===== config.mk =====
export PLATFORM = asap7
export DESIGN_NAME = mem_port_arbiter_flat
export DESIGN_NICKNAME = d
export VERILOG_FILES = /design/src/rtl/mem_port_arbiter_if.sv /design/src/rtl/mem_port_arbiter.sv /design/src/flat_wrapper.sv
export SDC_FILE = /design/constraint.sdc
export NUM_CORES = 1
export LEC_CHECK = 0
export BUFFER_PORTS_ARGS = -buffer_cell BUFx2_ASAP7_75t_R
export CAP_MARGIN = 5
export CORE_MARGIN = 1
export CORE_UTILIZATION = 48
export CORNER = BC
export CTS_CLUSTER_SIZE = 25
export DETAILED_ROUTE_END_ITERATION = 7
export PLACE_DENSITY = 0.81
export SYNTH_ARGS = -nofsm -noshare
export SYNTH_HDL_FRONTEND = slang
export SYNTH_SLANG_ARGS = --single-unit
export TNS_END_PERCENT = 50

===== constraint.sdc =====
# times in ps, capacitances in fF
create_clock -name clock -period 420 [get_ports clock]
set_clock_uncertainty 10 [all_clocks]
set_input_delay 63 -clock clock [delete_from_list [all_inputs] [get_ports clock]]
set_output_delay 63 -clock clock [all_outputs]
set_load 1 [all_outputs]

===== src/rtl/mem_port_arbiter_if.sv =====
// Bundles the ifetch, load/store and memory-port signals of mem_port_arbiter.
// Direction suffixes are from the arbiter's point of view; slave = arbiter, master = environment.
interface mem_port_arbiter_if #(
  parameter int unsigned ADDR_W = 64,
  parameter int unsigned DATA_W = 64
);
  logic              if_req_i;
  logic [ADDR_W-1:0] if_addr_i;
  logic              if_gnt_o;
  logic              if_rvalid_o;
  logic [31:0]       if_rdata_o;

  logic              ls_req_i;
  logic              ls_we_i;
  logic [ADDR_W-1:0] ls_addr_i;
  logic [DATA_W-1:0] ls_wdata_i;
  logic [1:0]        ls_size_i;
  logic              ls_gnt_o;
  logic              ls_rvalid_o;
  logic [DATA_W-1:0] ls_rdata_o;

  logic              mem_req_o;
  logic              mem_we_o;
  logic [ADDR_W-1:0] mem_addr_o;
  logic [DATA_W-1:0] mem_wdata_o;
  logic [1:0]        mem_size_o;
  logic              mem_gnt_i;
  logic              mem_rvalid_i;
  logic [DATA_W-1:0] mem_rdata_i;

  logic              timeout_o;

  modport slave (
    input  if_req_i, if_addr_i,
    output if_gnt_o, if_rvalid_o, if_rdata_o,
    input  ls_req_i, ls_we_i, ls_addr_i, ls_wdata_i, ls_size_i,
    output ls_gnt_o, ls_rvalid_o, ls_rdata_o,
    output mem_req_o, mem_we_o, mem_addr_o, mem_wdata_o, mem_size_o,
    input  mem_gnt_i, mem_rvalid_i, mem_rdata_i,
    output timeout_o
  );

  modport master (
    output if_req_i, if_addr_i,
    input  if_gnt_o, if_rvalid_o, if_rdata_o,
    output ls_req_i, ls_we_i, ls_addr_i, ls_wdata_i, ls_size_i,
    input  ls_gnt_o, ls_rvalid_o, ls_rdata_o,
    input  mem_req_o, mem_we_o, mem_addr_o, mem_wdata_o, mem_size_o,
    output mem_gnt_i, mem_rvalid_i, mem_rdata_i,
    input  timeout_o
  );
endinterface


===== src/rtl/mem_port_arbiter.sv =====
// Shares one memory port between ifetch and load/store, one outstanding transaction at a time.
// Define MEM_ARB_RR_EN for round-robin arbitration; default is fixed priority (load/store first).
module mem_port_arbiter #(
  parameter int unsigned ADDR_W   = 64,
  parameter int unsigned DATA_W   = 64,
  parameter int unsigned WAIT_MAX = 255
) (
  input logic               clock,
  input logic               reset,
  mem_port_arbiter_if.slave bus
);
  localparam int unsigned CNT_W = $clog2(WAIT_MAX + 1);

  typedef enum logic [1:0] {StIdle, StWaitGnt, StWaitRsp} state_e;

  state_e            r_state, w_state_d;
  logic [CNT_W-1:0]  r_cnt, w_cnt_d;
  logic              r_owner_ls;
  logic              r_we;
  logic [ADDR_W-1:0] r_addr;
  logic [DATA_W-1:0] r_wdata;
  logic [1:0]        r_size;
  logic              r_timeout;

  logic w_accept;
  logic w_pick_ls;
  logic w_done;
  logic w_expire;
  logic w_cnt_last;

  assign w_accept   = (r_state == StIdle) && (bus.if_req_i || bus.ls_req_i);
  assign w_cnt_last = (r_cnt == CNT_W'(WAIT_MAX - 1));
  assign w_done     = bus.mem_rvalid_i &&
                      ((r_state == StWaitRsp) || ((r_state == StWaitGnt) && bus.mem_gnt_i));

`ifdef MEM_ARB_RR_EN
  // The owner of the last grant is also the last-served requester; on a tie the other one wins.
  assign w_pick_ls = bus.ls_req_i && (!bus.if_req_i || !r_owner_ls);
`else
  assign w_pick_ls = bus.ls_req_i;
`endif

  always_ff @(posedge clock or posedge reset) begin
    if (reset) begin
      r_state <= StIdle;
    end else begin
      r_state <= w_state_d;
    end
  end

  always_comb begin
    w_state_d = r_state;
    w_expire  = 1'b0;
    case (r_state)
      StIdle: begin
        if (w_accept) w_state_d = StWaitGnt;
      end
      StWaitGnt, StWaitRsp: begin
        if (w_done) begin
          w_state_d = StIdle;
        end else if ((r_state == StWaitGnt) && bus.mem_gnt_i) begin
          w_state_d = StWaitRsp;
        end else if (w_cnt_last) begin
          w_state_d = StIdle;
          w_expire  = 1'b1;
        end
      end
      default: w_state_d = StIdle;
    endcase
  end

  always_comb begin
    w_cnt_d = r_cnt;
    if (w_state_d != r_state) begin
      w_cnt_d = '0;
    end else if ((r_state != StIdle) && (r_cnt != CNT_W'(WAIT_MAX))) begin
      w_cnt_d = r_cnt + 1'b1;
    end
  end

  always_comb begin
    bus.if_gnt_o    = w_accept && !w_pick_ls;
    bus.ls_gnt_o    = w_accept && w_pick_ls;
    bus.mem_req_o   = (r_state == StWaitGnt);
    bus.mem_we_o    = 1'b0;
    bus.mem_addr_o  = '0;
    bus.mem_wdata_o = '0;
    bus.mem_size_o  = '0;
    if (r_state == StWaitGnt) begin
      bus.mem_we_o    = r_we;
      bus.mem_addr_o  = r_addr;
      bus.mem_wdata_o = r_wdata;
      bus.mem_size_o  = r_size;
    end
    bus.if_rvalid_o = w_done && !r_owner_ls;
    bus.ls_rvalid_o = w_done && r_owner_ls;
    bus.if_rdata_o  = bus.if_rvalid_o ? bus.mem_rdata_i[31:0] : 32'd0;
    bus.ls_rdata_o  = bus.ls_rvalid_o ? bus.mem_rdata_i : '0;
    bus.timeout_o   = r_timeout;
  end

  always_ff @(posedge clock or posedge reset) begin
    if (reset) begin
      r_cnt      <= '0;
      r_owner_ls <= 1'b0;
      r_we       <= 1'b0;
      r_addr     <= '0;
      r_wdata    <= '0;
      r_size     <= '0;
      r_timeout  <= 1'b0;
    end else begin
      r_cnt <= w_cnt_d;
      if (w_expire) r_timeout <= 1'b1;
      if (w_accept) begin
        r_owner_ls <= w_pick_ls;
        if (w_pick_ls) begin
          r_we    <= bus.ls_we_i;
          r_addr  <= bus.ls_addr_i;
          r_wdata <= bus.ls_wdata_i;
          r_size  <= bus.ls_size_i;
        end else begin
          r_we    <= 1'b0;
          r_addr  <= bus.if_addr_i;
          r_wdata <= '0;
          r_size  <= 2'd2;
        end
      end
    end
  end
endmodule


===== src/flat_wrapper.sv =====
// flat-port wrapper written by rule: the top's interface ports become plain ports
module mem_port_arbiter_flat 
#(
  parameter int unsigned ADDR_W   = 64,
  parameter int unsigned DATA_W   = 64,
  parameter int unsigned WAIT_MAX = 255
)
  (clock, reset, bus_if_req_i, bus_if_addr_i, bus_if_gnt_o, bus_if_rvalid_o, bus_if_rdata_o, bus_ls_req_i, bus_ls_we_i, bus_ls_addr_i, bus_ls_wdata_i, bus_ls_size_i, bus_ls_gnt_o, bus_ls_rvalid_o, bus_ls_rdata_o, bus_mem_req_o, bus_mem_we_o, bus_mem_addr_o, bus_mem_wdata_o, bus_mem_size_o, bus_mem_gnt_i, bus_mem_rvalid_i, bus_mem_rdata_i, bus_timeout_o);
  mem_port_arbiter_if #(.ADDR_W(ADDR_W), .DATA_W(DATA_W)) bus_i ();
  input logic clock;
  input logic reset;
  input wire logic [$bits(bus_i.if_req_i)-1:0] bus_if_req_i;
  input wire logic [$bits(bus_i.if_addr_i)-1:0] bus_if_addr_i;
  output wire logic [$bits(bus_i.if_gnt_o)-1:0] bus_if_gnt_o;
  output wire logic [$bits(bus_i.if_rvalid_o)-1:0] bus_if_rvalid_o;
  output wire logic [$bits(bus_i.if_rdata_o)-1:0] bus_if_rdata_o;
  input wire logic [$bits(bus_i.ls_req_i)-1:0] bus_ls_req_i;
  input wire logic [$bits(bus_i.ls_we_i)-1:0] bus_ls_we_i;
  input wire logic [$bits(bus_i.ls_addr_i)-1:0] bus_ls_addr_i;
  input wire logic [$bits(bus_i.ls_wdata_i)-1:0] bus_ls_wdata_i;
  input wire logic [$bits(bus_i.ls_size_i)-1:0] bus_ls_size_i;
  output wire logic [$bits(bus_i.ls_gnt_o)-1:0] bus_ls_gnt_o;
  output wire logic [$bits(bus_i.ls_rvalid_o)-1:0] bus_ls_rvalid_o;
  output wire logic [$bits(bus_i.ls_rdata_o)-1:0] bus_ls_rdata_o;
  output wire logic [$bits(bus_i.mem_req_o)-1:0] bus_mem_req_o;
  output wire logic [$bits(bus_i.mem_we_o)-1:0] bus_mem_we_o;
  output wire logic [$bits(bus_i.mem_addr_o)-1:0] bus_mem_addr_o;
  output wire logic [$bits(bus_i.mem_wdata_o)-1:0] bus_mem_wdata_o;
  output wire logic [$bits(bus_i.mem_size_o)-1:0] bus_mem_size_o;
  input wire logic [$bits(bus_i.mem_gnt_i)-1:0] bus_mem_gnt_i;
  input wire logic [$bits(bus_i.mem_rvalid_i)-1:0] bus_mem_rvalid_i;
  input wire logic [$bits(bus_i.mem_rdata_i)-1:0] bus_mem_rdata_i;
  output wire logic [$bits(bus_i.timeout_o)-1:0] bus_timeout_o;
  assign bus_i.if_req_i = bus_if_req_i;
  assign bus_i.if_addr_i = bus_if_addr_i;
  assign bus_if_gnt_o = bus_i.if_gnt_o;
  assign bus_if_rvalid_o = bus_i.if_rvalid_o;
  assign bus_if_rdata_o = bus_i.if_rdata_o;
  assign bus_i.ls_req_i = bus_ls_req_i;
  assign bus_i.ls_we_i = bus_ls_we_i;
  assign bus_i.ls_addr_i = bus_ls_addr_i;
  assign bus_i.ls_wdata_i = bus_ls_wdata_i;
  assign bus_i.ls_size_i = bus_ls_size_i;
  assign bus_ls_gnt_o = bus_i.ls_gnt_o;
  assign bus_ls_rvalid_o = bus_i.ls_rvalid_o;
  assign bus_ls_rdata_o = bus_i.ls_rdata_o;
  assign bus_mem_req_o = bus_i.mem_req_o;
  assign bus_mem_we_o = bus_i.mem_we_o;
  assign bus_mem_addr_o = bus_i.mem_addr_o;
  assign bus_mem_wdata_o = bus_i.mem_wdata_o;
  assign bus_mem_size_o = bus_i.mem_size_o;
  assign bus_i.mem_gnt_i = bus_mem_gnt_i;
  assign bus_i.mem_rvalid_i = bus_mem_rvalid_i;
  assign bus_i.mem_rdata_i = bus_mem_rdata_i;
  assign bus_timeout_o = bus_i.timeout_o;
  mem_port_arbiter #(.ADDR_W(ADDR_W), .DATA_W(DATA_W), .WAIT_MAX(WAIT_MAX)) u_core (.clock(clock), .reset(reset), .bus(bus_i));
endmodule

==> results.sh, run 1 <==
export IMPL_p_leak_nw=85.6
export IMPL_first_pass_iters=4
export IMPL_cts_max_level=4
export IMPL_drv_slew=0
export IMPL_cts_tree="done"
export IMPL_cap_violations=0
export IMPL_hp_class="in -> reg"
export IMPL_cp_start_kind="flip-flop"
export IMPL_final_cells=1627
export IMPL_vias=11100
export IMPL_place_hpwl_um=2760
export IMPL_crit_path_end_kind="output port"
export IMPL_drive_gt1_share_pct=48.1
export IMPL_cts_setup_buffers=0
export IMPL_fin_crit_ps=387
export IMPL_drt_initial_drc_count=288
export IMPL_grt_max_degree=79
export IMPL_ys_flop_type="DFFASRHQNx1"
export IMPL_fp_dieH_um=17.9
export IMPL_synth_comb_area_leader="simple AND/OR/NAND/NOR gates"
export IMPL_fmaxAchievable_mhz=2580
export IMPL_die_x_um=17.9
export IMPL_cts_sinks=143
export IMPL_worstMarginPinSlew_ps=193
export IMPL_yosysWarnings=1
export IMPL_diodes=0
export IMPL_fin_nets=1763
export IMPL_whs_ps=5.22
export IMPL_fin_util_pct=67.4
export IMPL_placementRows=58
export IMPL_detail_route_antenna_nets=0
export IMPL_finalCritPeriodShare_pct=92.2
export IMPL_final_cell_mix="BUFx2, DFFASRHQNx1, TIEHIx1"
export IMPL_syn2layout_area_growth_pct=38.4
export IMPL_cts_resized_gates=0
export IMPL_synthDistinctLibCells=29
export IMPL_wl_per_cell_um=2.19
export IMPL_synth_xor_xnor_area_share_pct=0.531
export IMPL_routed_wl_um=3560
export IMPL_syn_area_per_cell_sq_um=0.133
export IMPL_viasPerCell=6.81
export IMPL_dp_cells=1595
export IMPL_synth_area_sq_um=121
export IMPL_final_common_cell="BUFx2"
export IMPL_worst_path_max_fanout=65
export IMPL_timing_hold_violations_final=0
export IMPL_gp_congestion=0.610
export IMPL_cts_root_buf="BUFx4"
export IMPL_rsz0062_at_grt="no"
export IMPL_finalSetupTns_ps=0
export IMPL_drc=0
export IMPL_clk_path_buf_depth=2
export IMPL_synth_compound_area_share_pct=20.7
export IMPL_cp_data_arrival_time_ps=314
export IMPL_cp_data_required_time_ps=347
export IMPL_rrSetupSlack_ps=111
export IMPL_grt_pass1_wl_um=5390
export IMPL_ir_drop_uv=8150
export IMPL_synth_ff_latch_count=143
export IMPL_port_buffers=497
export IMPL_syn_inst=911
export IMPL_synthAdderAreaFrac_pct=0
export IMPL_slew_limit_headroom_pct=39.6
export IMPL_setup_viol=0
export IMPL_status="complete, no violations"
export IMPL_power_density_nw_per_um2=17700
export IMPL_cts_hold_buffers=0
export IMPL_coreArea_sq_um=248
export IMPL_insertion_delay_ps=61
export IMPL_cts_clk_slew_worst_paths_ps=11
export IMPL_gr_usage_all_layers_pct=13.0
export IMPL_grt_pass1_vias=10400
export IMPL_synth_simple_gate_area_share_pct=23.4
export IMPL_overflow=0
export IMPL_ios=498
export IMPL_n_fill_cell=1340
export IMPL_die_area_sq_um=319
export IMPL_start_util_pct=48.7
export IMPL_ys_seq_area_share_pct=44.9
export IMPL_cts_made_buffers=17
export IMPL_crit_type="reg -> out"
export IMPL_async_flop_share_pct=100
critical path: stages (launching register included):
cell         delay [ps]
DFFASRHQNx1          61
INVx2                38
OR3x1                38
AOI21x1              10
BUFx3                44
AND2x2               28
BUFx2                14
path summary, 6_finish.rpt:
kind / from / endpoint / depth (start not counted)
max: u_core.r_state[0]$_DFF_PP0_ / bus_ls_rdata_o[55] / 6
max in group asynchronous: reset / u_core.r_wdata[59]$_DFFE_PP0P_ / 3
min: bus_ls_size_i[1] / u_core.r_size[1]$_DFFE_PP0P_ / 3
max reg2reg: u_core.r_state[1]$_DFF_PP0_ / u_core.r_addr[9]$_DFFE_PP0P_ / 4
min reg2reg: u_core.r_addr[11]$_DFFE_PP0P_ / u_core.r_addr[11]$_DFFE_PP0P_ / 1
min in group asynchronous: reset / u_core.r_wdata[30]$_DFFE_PP0P_ / 2
through the flow:
stage                     total power [mW]  area [sq um]  worst slack, ps
final                                 2.96           167             32.6
after global placement                2.43           162              109
after floorplan                       2.03           127             79.7
after CTS                             2.96           167             37.4
after detailed placement              2.45           162              104
after global routing                  3.06           167             25.8
cells by family after synthesis:
kind of cell / after synthesis
and+or+nand+nor: 320
buffers and inverters: 229
AOI/OAI and AO/OA: 214
DFF: 143
xor gates and xnor gates: 4
other: 1
Yosys cell counts (2+ instances only):
| cell type | count | area (sq um) |
|---|---|---|
| BUFx3 | 2 | 0.175 |
| NOR2x1 | 66 | 5.77 |
| AOI21x1 | 70 | 8.16 |
| AO21x1 | 4 | 0.350 |
| AND2x2 | 99 | 8.66 |
| XNOR2x2 | 4 | 0.642 |
| AND3x1 | 78 | 6.82 |
| OA211x2 | 68 | 7.93 |
| AND4x2 | 2 | 0.233 |
| BUFx2 | 82 | 5.98 |
| NAND2x1 | 65 | 5.69 |
| OR3x1 | 3 | 0.262 |
| OA21x2 | 2 | 0.204 |
| INVx1 | 143 | 6.25 |
| DFFASRHQNx1 | 143 | 54.2 |
| AO32x1 | 67 | 7.81 |
registers in the layout (all words and copies together) (netlist names):
| signal | flops |
|---|---|
| u_core.r_wdata | 64 |
| u_core.bus.timeout_o | 1 |
| u_core.r_owner_ls | 1 |
| u_core.r_addr | 64 |
| u_core.r_size | 2 |
| u_core.r_cnt | 8 |
| u_core.r_we | 1 |
| u_core.r_state | 2 |
layer usage:
metal / GRT usage [%] / vias to the layer above / routed length [um]
M1: - / 4057 / -
M2: 27.0 / 5638 / 1100
M3: 22.6 / 1112 / 1490
M4: 9.93 / 276 / 712
M5: 5.54 / 0 / 262
M6: 0 / 0 / 0
M7: 0 / - / 0
layout make-up:
cell class	count	area [sq um]	area share [%]
well taps	116	3.38	2.02
tie cells	143	6.25	3.74
clock buffers	22	4.26	2.55
repair buffers	511	37.7	22.6
clock inverters	10	0.889	0.532
multi-input cells	538	53.9	32.3
flip-flops and latches	143	54.2	32.5
inverters	144	6.37	3.81
power breakdown:
| group | switching, mW | leakage, nW | internal, mW |
|---|---|---|---|
| clock network | 0.218 | 4.68 | 0.295 |
| registers | 0.169 | 16.5 | 0.861 |
| logic | 0.735 | 64.4 | 0.682 |
Power figures use the tool's default switching activity.
==> run 2, diff against run 1 <==
BUFFER_PORTS_ARGS = -buffer_cell BUFx4_ASAP7_75t_R   (was -buffer_cell BUFx2_ASAP7_75t_R)
==> results.sh, run 2 (synthesis gave the netlist of run 1 again) <==
export IMPL_multi_input_area_sq_um=53.9
export IMPL_rsz0062_at_grt="no"
export IMPL_post_dp_cell_area_sq_um=176
export IMPL_critPathMaxStageDelay_ps=67
export IMPL_vias=11000
export IMPL_cap_violations=0
export IMPL_design_area_sq_um=182
export IMPL_gp_congestion=0.604
export IMPL_worstMarginPinSlew_ps=223
export IMPL_status="complete, no violations"
export IMPL_fin_nets=1763
export IMPL_drt_initial_drc_count=295
export IMPL_cp_data_required_time_ps=347
export IMPL_combPwrFrac_pct=51.3
export IMPL_register_area_sq_um=54.2
export IMPL_p_clk_share_pct=16.1
export IMPL_drive_gt1_share_pct=48.1
export IMPL_cts_sinks=143
export IMPL_die_area_sq_um=319
export IMPL_fp_dieH_um=17.9
export IMPL_cp_top_family="buffers and inverters"
export IMPL_cp_cell_sequence="INVx1, OR4x1, AOI21x1, BUFx3, AND2x2, BUFx4"
export IMPL_cts_root_buf="BUFx4"
export IMPL_coreArea_sq_um=248
export IMPL_reg2reg_from="u_core.r_state[1]$_DFF_PP0_"
export IMPL_grt_pass1_wl_um=5580
export IMPL_overflow=0
export IMPL_first_pass_iters=4
export IMPL_insertion_delay_ps=63
export IMPL_grt_max_degree=77
export IMPL_place_hpwl_um=2860
export IMPL_final_common_cell="BUFx4"
export IMPL_detail_route_antenna_nets=0
export IMPL_routed_wl_um=3690
export IMPL_worst_path_max_fanout=65
export IMPL_start_util_pct=48.7
export IMPL_crit_type="reg -> out"
export IMPL_ir_drop_uv=6610
export IMPL_seqPwrFrac_pct=32.6
export IMPL_slew_limit_headroom_pct=30.5
export IMPL_placementRows=58
export IMPL_cp_data_arrival_time_ps=295
export IMPL_reg_top3="u_core.r_addr (64), u_core.r_wdata (64), u_core.r_cnt (8)"
export IMPL_cts_max_level=4
export IMPL_fin_crit_ps=368
export IMPL_timing_hold_violations_final=0
export IMPL_p_leak_nw=102
export IMPL_finalCritPeriodShare_pct=87.5
export IMPL_p_sw_mw=1.15
export IMPL_viasPerCell=6.79
export IMPL_setup_viol=0
export IMPL_wl_per_cell_um=2.26
export IMPL_port_buffers=497
export IMPL_critPathSlowestCell="DFFASRHQNx1"
export IMPL_hp_start="bus_ls_size_i[1]"
export IMPL_cts_setup_buffers=0
export IMPL_crit_buf_inv=3
export IMPL_crit_path_end_kind="output port"
export IMPL_clk_path_buf_depth=2
export IMPL_grt_pass1_vias=10200
export IMPL_ios=498
export IMPL_n_fill_cell=1346
export IMPL_gr_usage_all_layers_pct=13.7
export IMPL_cts_hold_buffers=0
export IMPL_cts_resized_gates=0
export IMPL_fmaxAchievable_mhz=2720
export IMPL_swShare_pct=36.4
export IMPL_cts_tree="done"
export IMPL_drv_slew=0
export IMPL_hp_class="in -> reg"
export IMPL_drc=0
export IMPL_cts_made_buffers=17
export IMPL_final_cell_mix="BUFx4, DFFASRHQNx1, TIEHIx1"
export IMPL_die_x_um=17.9
export IMPL_diodes=0
export IMPL_worstSetupStartpoint="u_core.r_state[1]$_DFF_PP0_"
export IMPL_power_density_nw_per_um2=17300
export IMPL_cp_start_kind="flip-flop"
export IMPL_syn2layout_area_growth_pct=50.9
export IMPL_internal_power_mw=2.01
export IMPL_finalSetupTns_ps=0
export IMPL_cts_clk_slew_worst_paths_ps=13
## run 2: worst min-delay path: cells and delay by family
kind	cells	cell delay [ps]
AOI/OAI and AO/OA	1	6
buffers and inverters	2	22
## run 2: final timing paths
kind | end | slack [ps] | cells after the start
setup / recovery | bus_ls_rdata_o[37] | 52 | 6
hold / removal | u_core.r_size[1]$_DFFE_PP0P_ | 6 | 3
setup reg to reg | u_core.r_addr[5]$_DFFE_PP0P_ | 87 | 4
hold reg to reg | u_core.r_addr[19]$_DFFE_PP0P_ | 31 | 1
max in group asynchronous | u_core.r_wdata[0]$_DFFE_PP0P_ | 267 | 3
min in group asynchronous | u_core.r_addr[5]$_DFFE_PP0P_ | 15 | 2
## run 2: metrics by stage
| step | setup WS [ps] | std cells | power (mW) | hold WS (ps) | utilization, % |
|---|---|---|---|---|---|
| 2_1_floorplan | 79.7 | 1053 | 2.03 | 29.5 | - |
| 3_3_place_gp | 116 | 1595 | 2.64 | 30.5 | 71.2 |
| 3_5_place_dp | 113 | 1595 | 2.65 | 30.9 | 71.2 |
| 4_1_cts | 57.3 | 1627 | 3.16 | 6.36 | 73.5 |
| 5_1_grt | 42.0 | 1627 | 3.26 | 4.18 | 73.5 |
| 6_report | 52.4 | 1627 | 3.16 | 6.17 | 73.5 |
## run 2: cell type report
type	instances	share of cell area [%]
tie	143	3.43
clock buffer	18	1.98
multi-input combinational	538	29.6
clock inverter	14	1.26
inverter	144	3.50
sequential	143	29.7
tap	116	1.86
timing repair buffer	511	28.6
## run 2: routing by layer
| layer | track usage [%] | vias to the layer above | wire length (um) |
|---|---|---|---|
| M3 | 22.9 | 1067 | 1500 |
| M4 | 10.4 | 295 | 727 |
| M5 | 6.27 | 2 | 292 |
| M6 | 0 | 0 | 0 |
| M2 | 29.3 | 5628 | 1160 |
| M7 | 0 | - | 0 |
| M1 | - | 4057 | - |
## run 2: power by group through the flow
stage                     logic [mW]  clock network (mW)  registers, mW
after floorplan                 1.01                   0           1.02
after global placement          1.60                   0           1.04
after detailed placement        1.62                   0           1.04
after CTS                       1.62               0.512           1.03
after global routing            1.69               0.527           1.04
final                           1.62               0.509           1.03
